File: config.mk
export PLATFORM = ihp-sg13g2
export DESIGN_NAME = ahb_rom_arbiter
export DESIGN_NICKNAME = d
export VERILOG_FILES = /design/src/rtl/ahb_rom_pkg.sv /design/src/rtl/rr_arb2.sv /design/src/rtl/ahb_rom_arbiter.sv
export SDC_FILE = /design/constraint.sdc
export NUM_CORES = 1
export LEC_CHECK = 0
export BUFFER_PORTS_ARGS = -buffer_cell sg13g2_buf_2
export CAP_MARGIN = 20
export CORE_MARGIN = 25
export CORE_UTILIZATION = 45
export DETAILED_ROUTE_END_ITERATION = 6
export PLACE_DENSITY = 0.86
export SLEW_MARGIN = 20
export SYNTH_ARGS = -nofsm -noshare
export SYNTH_HDL_FRONTEND = slang
export SYNTH_SLANG_ARGS = --single-unit
File: constraint.sdc
create_clock -name clk -period 2.6 [get_ports clk]
set_input_delay 0.52 -clock clk [delete_from_list [all_inputs] [get_ports clk]]
set_output_delay 0.52 -clock clk [all_outputs]
set_load 0.005 [all_outputs]
File: src/rtl/ahb_rom_pkg.sv
// Shared types and helpers for the instruction-ROM arbiter.
package ahb_rom_pkg;

    localparam int unsigned ROM_DEPTH_DEF = 5;

    typedef enum logic [1:0] {
        IDLE    = 2'd0,
        ISSUE   = 2'd1,
        CAPTURE = 2'd2,
        DONE    = 2'd3
    } state_t;

    typedef logic rid_t;

    // A byte address is legal when word aligned and inside the ROM.
    // Addresses are zero-extended to 64 bits so any ADDR_W up to 64 fits.
    function automatic logic addr_legal(input logic [63:0] addr, input int unsigned depth);
        return (addr[1:0] == 2'b00) && (addr[63:2] < 62'(depth));
    endfunction

endpackage

File: src/rtl/rr_arb2.sv
// Combinational two-way round-robin pick.
module rr_arb2
    import ahb_rom_pkg::*;
(
    input  logic req0,
    input  logic req1,
    input  rid_t last_gnt,
    output rid_t gnt_id,
    output logic gnt_vld
);

    // When both request, the one not granted last wins.
    always_comb begin
        gnt_vld = req0 | req1;
        gnt_id  = 1'b0;
        if (req0 && req1) begin
            gnt_id = ~last_gnt;
        end else if (req1) begin
            gnt_id = 1'b1;
        end
    end

endmodule

File: src/rtl/ahb_rom_arbiter.sv
// Two-requester arbiter and sequencer for the 1-cycle registered instruction ROM.
module ahb_rom_arbiter
    import ahb_rom_pkg::*;
#(
    parameter int unsigned ROM_DEPTH = ROM_DEPTH_DEF,
    parameter int          ADDR_W    = 32,
    parameter int          DATA_W    = 32
) (
    input  logic              clk,
    input  logic              reset_n,
    input  logic              req0_i,
    input  logic [ADDR_W-1:0] addr0_i,
    input  logic              req1_i,
    input  logic [ADDR_W-1:0] addr1_i,
    output logic              ack0_o,
    output logic              err0_o,
    output logic              ack1_o,
    output logic              err1_o,
    output logic [DATA_W-1:0] rdata_o,
    output logic              busy_o,
    output logic              sel_0,
    output logic              rd_en_rom,
    output logic [ADDR_W-1:0] address_rom,
    input  logic [DATA_W-1:0] instr
);

    state_t            state;
    rid_t              gnt_id;
    rid_t              last_gnt;
    rid_t              pick_id;
    logic              pick_vld;
    logic [ADDR_W-1:0] pick_addr;
    logic              pick_legal;

    rr_arb2 u_arb (
        .req0    (req0_i),
        .req1    (req1_i),
        .last_gnt(last_gnt),
        .gnt_id  (pick_id),
        .gnt_vld (pick_vld)
    );

    assign pick_addr  = pick_id ? addr1_i : addr0_i;
    assign pick_legal = addr_legal(64'(pick_addr), ROM_DEPTH);

    // Sequencer FSM; every output is a flop so the ROM and masters see clean edges.
    always_ff @(posedge clk or negedge reset_n) begin
        if (!reset_n) begin
            state       <= IDLE;
            gnt_id      <= 1'b0;
            last_gnt    <= 1'b1;   // requester 0 wins the first contest
            ack0_o      <= 1'b0;
            err0_o      <= 1'b0;
            ack1_o      <= 1'b0;
            err1_o      <= 1'b0;
            rdata_o     <= '0;
            busy_o      <= 1'b0;
            sel_0       <= 1'b0;
            rd_en_rom   <= 1'b0;
            address_rom <= '0;
        end else begin
            case (state)
                IDLE: begin
                    if (pick_vld) begin
                        gnt_id <= pick_id;
                        busy_o <= 1'b1;
                        if (pick_legal) begin
                            state       <= ISSUE;
                            sel_0       <= 1'b1;
                            rd_en_rom   <= 1'b1;
                            address_rom <= ADDR_W'(pick_addr[4:2]);
                        end else begin
                            // Bad address: skip the ROM and answer with an error pulse next cycle.
                            state   <= DONE;
                            rdata_o <= '0;
                            if (pick_id) begin
                                ack1_o <= 1'b1;
                                err1_o <= 1'b1;
                            end else begin
                                ack0_o <= 1'b1;
                                err0_o <= 1'b1;
                            end
                        end
                    end
                end
                ISSUE: begin
                    // ROM samples select/enable at the end of this cycle.
                    state       <= CAPTURE;
                    sel_0       <= 1'b0;
                    rd_en_rom   <= 1'b0;
                    address_rom <= '0;
                end
                CAPTURE: begin
                    state   <= DONE;
                    rdata_o <= instr;
                    if (gnt_id) begin
                        ack1_o <= 1'b1;
                    end else begin
                        ack0_o <= 1'b1;
                    end
                end
                DONE: begin
                    // Requests are ignored here; the pointer moves even on errors.
                    state    <= IDLE;
                    busy_o   <= 1'b0;
                    last_gnt <= gnt_id;
                    ack0_o   <= 1'b0;
                    err0_o   <= 1'b0;
                    ack1_o   <= 1'b0;
                    err1_o   <= 1'b0;
                    rdata_o  <= '0;
                end
                default: state <= IDLE;
            endcase
        end
    end

endmodule

After elaboration in Yosys (flattened, before gate mapping). Index checks and enable logic that the tools add are counted.

Reduce and logical (&&, ||, !) cells: 15. Equal/unequal tests: 10. Magnitude comparators: 1. Multiplexer cells: 29. Bitwise gates (word level): 2.

Operator list (number): 2-to-1 mux 32 bit (5); case mux 32 bit (3 select lines) (1); case mux 32 bit (2 select lines) (1); < comparator 30 x 3 -> 1 bit (second input constant) (1); != test 2 bit (second input constant) (7); 2-to-1 mux 1 bit (13); AND reduction 5 bit (2); case mux 1 bit (2 select lines) (4); case mux 2 bit (4 select lines) (1); AND reduction 4 bit (2); case mux 1 bit (3 select lines) (2); AND reduction 3 bit (2); == test 2 bit (second input constant) (2); zero test 2 bit (2); 2-to-1 mux 2 bit (2); AND reduction 2 bit (2); nonzero test 2 bit (2); nonzero test 3 bit (1); == test 2 x 1 -> 1 bit (second input constant) (1); logical AND 1 bit (2); inverter 1 bit (1); OR 1 bit (1).

Bits in registers: 74. Logic and storage cells: 68. Bits of input ports: 100. Output and inout bits: 71.

Longest topological paths before layout. Gate-level depths: netlist (run 1).

Depth in word-level cells: 8. Gate-level depth with buffers: 8. Mapped depth without buffers: 6.

Modules after synthesis. A second synthesis (run 1) with hierarchy kept.

Cell total of the unflattened synthesis: 283. Area, all modules: 4422.3 µm².

Modules (own cells, without submodules): ahb_rom_arbiter (area each 4398.7 µm², seq. area each 2204.5 µm², instances 1, cells an instance 280); rr_arb2 (area each 23.6 µm², seq. area each 0.0 µm², instances 1, cells an instance 3).

Least setup slack after synthesis (run 1). No wires, ideal clock.

Path kind: input -> register. From: input port addr0_i[6]. To: register rdata_o[0]. Library setup time: 0.126 ns. Arrival time: 1.345 ns. Stages on the path: 7. Path buffers: 1. Setup slack: 1.129 ns. Data required time: 2.474 ns. Cells stage by stage: or4_1 -> nor4_2 -> nand4_1 -> a22oi_1 -> nor2_2 -> buf_8 -> o21ai_1.

Word-level cells in the longest chain between the ends: 5.

Ends and longest elaborated chain: from (decl) (line ahb_rom_arbiter.sv:12) `input logic [ADDR_W-1:0] addr0_i,`; 2-to-1 mux 32 bit (line ahb_rom_arbiter.sv:43) `assign pick_addr = pick_id ? addr1_i : addr0_i;`; < comparator 30 x 3 -> 1 bit (line ahb_rom_pkg.sv:18) `return (addr[1:0] == 2'b00) && (addr[63:2] < 62'(depth));`; logical AND 1 bit (line ahb_rom_pkg.sv:18); != test 2 bit (no source line); AND reduction 3 bit (no source line); to (signal assigned) (line ahb_rom_arbiter.sv:95) `rdata_o <= instr;`; to (decl) (line ahb_rom_arbiter.sv:19) `output logic [DATA_W-1:0] rdata_o,`.

Every way passes these cells. A chain may end at the register's enable or synchronous reset.

Final worst setup path (run 1).
From: input port addr0_i[6]. To: register rdata_o[23].

The elaborated chain is that of the path after synthesis.

==> results of run 1 <==
[worst max path at each step]
stage	startpoint	to	slack, ns
3_3_place_gp	addr0_i[23]	rdata_o[25]$_DFFE_PN0P_	0.63
5_1_grt	addr0_i[29]	rdata_o[23]$_DFFE_PN0P_	0.71
2_1_floorplan	addr0_i[6]	rdata_o[0]$_DFFE_PN0P_	1.13
6_report	addr0_i[6]	rdata_o[23]$_DFFE_PN0P_	0.83
3_5_place_dp	addr0_i[6]	rdata_o[23]$_DFFE_PN0P_	0.58
4_1_cts	addr0_i[6]	rdata_o[23]$_DFFE_PN0P_	0.82
[worst max-delay path, delay by kind of cell]
kind / cells / cell delay, ns
simple gates: 4 / 0.56
buf+inv: 3 / 0.41
compound gates: 2 / 0.38
[flip-flops by register name, summed over array words and instances (netlist names)]
name         count
rdata_o         32
address_rom      3
state            2
ack0_o           1
ack1_o           1
busy_o           1
err0_o           1
err1_o           1
gnt_id           1
last_gnt         1
rd_en_rom        1
[logic make-up (layout without fill, tap and decap cells)]
kind of cell           after synthesis  after routing
muxes                                3              3
AOI/OAI and AO/OA                   58             58
and+or+nand+nor                     82             82
other                                1             29
DFF                                 45             45
buffers and inverters               78            210
[layer usage]
layer	wire [um]	share of wire
Metal4	98	0.0082
Metal3	6780	0.57
Metal2	5060	0.42
Metal5	0	0
[metrics by stage]
step	instances	util	power (W)	worst slack (ns)	instance area, um2
finish	427	0.639	0.00238	0.830	5510
global route	427	0.639	0.00251	0.708	5510
CTS	427	0.639	0.00239	0.819	5510
floorplan	295	-	0.00178	1.13	4310
detailed placement	415	0.622	0.00211	0.581	5370
global placement	415	0.622	0.00207	0.632	5370
[power by group]
part,total [W],switching [W],internal (W)
clock network,0.000282,0.000151,0.000131
logic,0.000668,0.000379,0.000290
registers,0.00143,0.000107,0.00132
[synth_stat cells]
cell type,n,area share
a21oi_1,1,0.0022
a221oi_1,1,0.0035
a22oi_1,4,0.011
and2_1,2,0.0044
buf_1,33,0.058
buf_2,2,0.0044
buf_8,4,0.023
dfrbpq_1,45,0.54
inv_1,39,0.052
mux2_1,3,0.013
nand2_1,38,0.067
nand2b_1,6,0.013
nand3b_1,1,0.0031
nand4_1,3,0.0080
nor2_1,10,0.018
nor2_2,1,0.0027
nor3_1,3,0.0066
nor3_2,1,0.0040
nor4_1,10,0.027
nor4_2,2,0.011
o21ai_1,52,0.11
or2_1,1,0.0022
or2_2,1,0.0027
or3_1,1,0.0031
or4_1,2,0.0071
tielo,1,0.0018
[cells in the final DEF (no fill, tap or decap)]
master	count
a21oi_1	1
a221oi_1	1
a22oi_1	4
and2_1	2
buf_1	18
buf_2	141
buf_4	9
dfrbpq_1	45
inv_1	42
mux2_1	3
nand2_1	38
nand2b_1	6
nand3b_1	1
nand4_1	3
nor2_1	10
nor2_2	1
nor3_1	3
nor3_2	1
nor4_1	10
nor4_2	2
o21ai_1	52
or2_1	1
or2_2	1
or3_1	1
or4_1	2
tielo	29
[layout make-up]
| type | count | area [um2] | area share |
|---|---|---|---|
| timing repair buffer | 159 | 1410 | 0.256 |
| multi-input combinational | 143 | 1330 | 0.241 |
| clock inverter | 3 | 16.3 | 0.00296 |
| inverter | 39 | 212 | 0.0385 |
| clock buffer | 9 | 131 | 0.0237 |
| sequential | 45 | 2200 | 0.400 |
| tie | 29 | 210 | 0.0382 |
==> run_results.csv, run 1 <==
group,metric,value,unit
clock_tree,insertion_delay,0.23,ns
floorplan,fp.dieW,146,um
timing,rsz0062_at_grt,"false",
critical_path,critical-path-max-stage-delay,0.25,ns
detailed_routing,ant_nets,0,
clock_tree,cts_buffers,9,
layout,drive_above_1_share,0.363,
critical_path,worst-r2r-setup-slack,0.95,ns
yosys,syn_area,4100,um2
timing,drv_fanout,0,
clock_tree,path_clk_slew,0.04,ns
clock_tree,cts-root-buf,"buf_4",
floorplan,tapCellCount,0,
yosys,yosysWarnings,1,
timing,setup-tns-final,0,ns
clock_tree,htreeDepth,3,
layout,nFillCells,419,
placed_design,globalplace.congestion,0.616,
global_routing,metal2_usage,0.153,
critical_path,worstSetupPathType,"in -> reg",
detailed_routing,drt_iter0_drc,99,
timing,fmax,565,MHz
clock_tree,post_cts_resized,0,
power_and_ir_drop,p_per_area,431,nW/um2
critical_path,crit_slowest_cell,"a22oi_1",
power_and_ir_drop,cellLeakagePower,232,nW
clock_tree,cts_sinks,45,
critical_path,cp_cell_sequence,"buf_2 > or4_1 > nor4_2 > nand4_1 > a22oi_1 > nor2_2 > buf_1 > buf_1 > o21ai_1",
floorplan,core,8620,um2
clock_tree,clockBufferDepth,2,
clock_tree,postCtsSetupBuffers,0,
detailed_routing,drt_drc_violations_left,0,
power_and_ir_drop,peakVddDrop,6.68,mV
critical_path,r2r_end,"rdata_o[23]$_DFFE_PN0P_",
timing,slew_headroom,0.897,
floorplan,die-area,21200,um2
timing,period_share,0.681,
critical_path,start_kind,"input port",
detailed_routing,wire_per_inst,27.9,um
yosys,ys_seq_area_frac,0.537,
placed_design,hpwl,10400,um
critical_path,end_kind,"register",
yosys,ys_types,26,
layout,final_nets,526,
yosys,synth-simple-area-share,0.179,
yosys,synth_compound_area_frac,0.131,
timing,final_hold_viol_count,0,
detailed_routing,wirelength,11900,um
floorplan,rows,24,
global_routing,grt.total_usage,0.0756,
timing,setup_violations,0,
timing,min_period,1.77,ns
layout,syn_to_final_growth,34.3,%
flow_run,cap_violations,0,
floorplan,die-height,146,um
critical_path,crit_top_cell,"buf_1",
detailed_routing,dr.pass1.iters,4,
hold_path,hold_end,"rdata_o[18]$_DFFE_PN0P_",
global_routing,grt_start_max_net_pins,9,
clock_tree,cts_tree,"done",
floorplan,ios,171,
yosys,synth_seq_cells,45,
hold_path,hold_class,"reg -> reg",
critical_path,rr_startpoint,"state[0]$_DFFE_PN0P_",
yosys,synth_comb_area_leader,"simple AND/OR/NAND/NOR gates",
detailed_routing,via_per_inst,5.03,
global_routing,antenna_found_initial,0,
hold_path,whs_path_depth,2,
clock_tree,ctsHoldBuffers,0,
global_routing,grt_overflow,0,
global_routing,grt_use_metal3,0.149,
timing,hold_ws,0.300,ns
critical_path,cp.arrival,1.86,ns
yosys,synth-xor-area-share,0,
yosys,syn-instance-count,267,
yosys,synthMuxAreaShare,0.0133,
critical_path,required,2.69,ns
floorplan,initial_core_util,0.476,
global_routing,grt_pass1_wl,17200,um
timing,worstMarginPinSlew,0.258,ns
timing,fin_skew,0.00459,ns
hold_path,hp-start,"rdata_o[18]$_DFFE_PN0P_",
placed_design,port_buffers,141,
yosys,syn_avg_cell_area,15.4,um2
critical_path,crit_fanout,8,
global_routing,gr-max-usage-layer,"Metal2",
timing,drv_slew,0,
layout,n_antenna_cell,0,
global_routing,grt_pass1_vias,2306,
critical_path,rr_worst_depth,8,
global_routing,grt_util_metal4,0,
detailed_routing,vias,2148,
status,outcome,"complete, no violations",
Note: power is estimated with default switching activity, not from simulation.
==> inputs of run 2 (changes only) <==
--- a/config.mk
+++ b/config.mk
@@ -8,9 +8,9 @@
 export BUFFER_PORTS_ARGS = -buffer_cell sg13g2_buf_2
 export CAP_MARGIN = 20
 export CORE_MARGIN = 25
-export CORE_UTILIZATION = 45
+export CORE_UTILIZATION = 39
 export DETAILED_ROUTE_END_ITERATION = 6
-export PLACE_DENSITY = 0.86
+export PLACE_DENSITY = 0.79
 export SLEW_MARGIN = 20
 export SYNTH_ARGS = -nofsm -noshare
 export SYNTH_HDL_FRONTEND = slang
==> constraint.sdc (replaced) <==
create_clock -name clk -period 1.55 [get_ports clk]
set_input_delay 0.31 -clock clk [delete_from_list [all_inputs] [get_ports clk]]
set_output_delay 0.31 -clock clk [all_outputs]
set_load 0.005 [all_outputs]
==> run_results.csv, run 2 (synthesis gave the netlist of run 1 again) <==
group,metric,value,unit
status,outcome,"complete, no violations",
layout,reg_top3,"rdata_o (32), address_rom (3), state (2)",
power_and_ir_drop,seq_power_share,0.600,
critical_path,cp.arrival,1.47,ns
timing,fmax,729,MHz
power_and_ir_drop,cellLeakagePower,309,nW
floorplan,fp.dieW,153,um
layout,seq_area,2200,um2
floorplan,ios,171,
clock_tree,cts_tree,"done",
timing,drv_slew,0,
clock_tree,ctsHoldBuffers,0,
power_and_ir_drop,peakVddDrop,6.25,mV
placed_design,placed_cell_area,5380,um2
timing,final_hold_viol_count,0,
timing,drv_fanout,0,
layout,n_antenna_cell,0,
power_and_ir_drop,p_per_area,721,nW/um2
layout,final_nets,527,
critical_path,critPathLaunch,"state[1]$_DFFE_PN0P_",
global_routing,grt_pass1_wl,17400,um
power_and_ir_drop,p_sw_frac,0.265,
power_and_ir_drop,clockPowerShare,0.117,
detailed_routing,ant_nets,0,
critical_path,rr_startpoint,"state[1]$_DFFE_PN0P_",
clock_tree,cts_sinks,45,
clock_tree,htreeDepth,3,
critical_path,required,1.65,ns
layout,fin_util,0.553,
floorplan,initial_core_util,0.410,
layout,layout.cells.most_common_list,"145 x buf_2, 52 x o21ai_1, 45 x dfrbpq_1",
layout,nFillCells,569,
placed_design,port_buffers,141,
global_routing,grt_pass1_vias,2353,
timing,fin_skew,0.00388,ns
clock_tree,path_clk_slew,0.04,ns
detailed_routing,wl_metal4,71,um
timing,period_share,0.885,
clock_tree,clockBufferDepth,2,
detailed_routing,wirelength,12000,um
clock_tree,cts_buffers,9,
layout,largest_register_ffs,32,
detailed_routing,drt_iter0_drc,127,
power_and_ir_drop,pwr-share-comb,0.283,
global_routing,grt.total_usage,0.0688,
timing,min_period,1.37,ns
floorplan,tapCellCount,0,
detailed_routing,wl_metal2,5290,um
detailed_routing,route.metal3.wl,6610,um
flow_run,cap_violations,0,
hold_path,hp-start,"instr[25]",
critical_path,worstSetupPathType,"reg -> reg",
power_and_ir_drop,p_int,0.00293,W
detailed_routing,via_per_inst,5.06,
placed_design,hpwl,10400,um
detailed_routing,wire_per_inst,28.0,um
timing,rsz0062_at_grt,"false",
layout,final_common_cell,"buf_2",
placed_design,globalplace.congestion,0.617,
layout,multi_input_area,1330,um2
timing,setup_violations,0,
global_routing,grt_overflow,0,
timing,slew_headroom,0.886,
detailed_routing,dr.pass1.iters,4,
power_and_ir_drop,p_sw,0.00106,W
clock_tree,postCtsSetupBuffers,0,
global_routing,antenna_found_initial,0,
critical_path,crit_fanout,8,
hold_path,hold_class,"in -> reg",
timing,worstMarginPinSlew,0.287,ns
clock_tree,cts-root-buf,"buf_4",
floorplan,core,10000,um2
clock_tree,post_cts_resized,0,
timing,setup-tns-final,0,ns
floorplan,rows,26,
layout,drive_above_1_share,0.371,
layout,syn_to_final_growth,34.7,%
clock_tree,insertion_delay,0.23,ns
global_routing,grt_start_max_net_pins,9,
detailed_routing,drt_drc_violations_left,0,
floorplan,die-area,23300,um2
critical_path,end_kind,"register",
layout,stdcell_area,5530,um2
critical_path,start_kind,"register",
detailed_routing,vias,2164,
layout,top_register,"rdata_o",
floorplan,die-height,153,um
==> run 2: cell count changes in the layout (fill, tap and decap cells not counted) <==
| cell | delta |
|---|---|
| buf_1 | -3 |
| buf_2 | +4 |
==> run 2: stage by stage <==
stage	power (W)	setup WS, ns	cells	hold WS [ns]
after floorplan	0.00299	0.289	295	0.264
after global placement	0.00350	0.0242	416	0.281
after detailed placement	0.00354	-0.00804	416	0.288
after CTS	0.00401	0.178	428	0.233
after global routing	0.00423	0.0287	428	0.222
final	0.00398	0.178	428	0.242
==> run 2: critical path: stages (launching register included) <==
cell	delay (ns)
dfrbpq_1	0.24
or2_2	0.19
nor3_2	0.07
nand4_1	0.12
a22oi_1	0.17
buf_1	0.15
buf_2	0.13
o21ai_1	0.07
a22oi_1	0.10
==> run 2: area by class of cell <==
cell class | instances | area share
flip-flops and latches | 45 | 0.399
inverters | 39 | 0.0384
repair buffers | 160 | 0.258
multi-input cells | 143 | 0.240
clock buffers | 9 | 0.0236
clock inverters | 3 | 0.00295
tie cells | 29 | 0.0381
==> run 2: worst paths after layout <==
check / cells after the start / to / slack [ns]
min in group asynchronous: 1 / rdata_o[0]$_DFFE_PN0P_ / 0.30
worst max-delay path: 8 / address_rom[1]$_DFFE_PN0P_ / 0.18
worst min register to register: 2 / last_gnt$_DFFE_PN1P_ / 0.30
max in group asynchronous: 3 / ack0_o$_DFFE_PN0P_ / 0.79
worst min-delay path: 3 / rdata_o[25]$_DFFE_PN0P_ / 0.24
worst max register to register: 8 / address_rom[1]$_DFFE_PN0P_ / 0.18
==> run 2: power groups by stage <==
| stage | clock [W] | combinational (W) | sequential [W] |
|---|---|---|---|
| global placement | 0 | 0.00110 | 0.00240 |
| finish | 0.000466 | 0.00113 | 0.00239 |
| CTS | 0.000474 | 0.00114 | 0.00239 |
| detailed placement | 0 | 0.00113 | 0.00241 |
| global route | 0.000523 | 0.00127 | 0.00243 |
| floorplan | 0 | 0.000609 | 0.00238 |
==> run 2: metal layers <==
layer / share of wire / track usage / vias to the layer above
Metal1: - / - / 1169
Metal2: 0.44 / 0.147 / 972
Metal3: 0.55 / 0.130 / 23
Metal4: 0.0059 / 0 / 0
Metal5: 0 / 0 / -
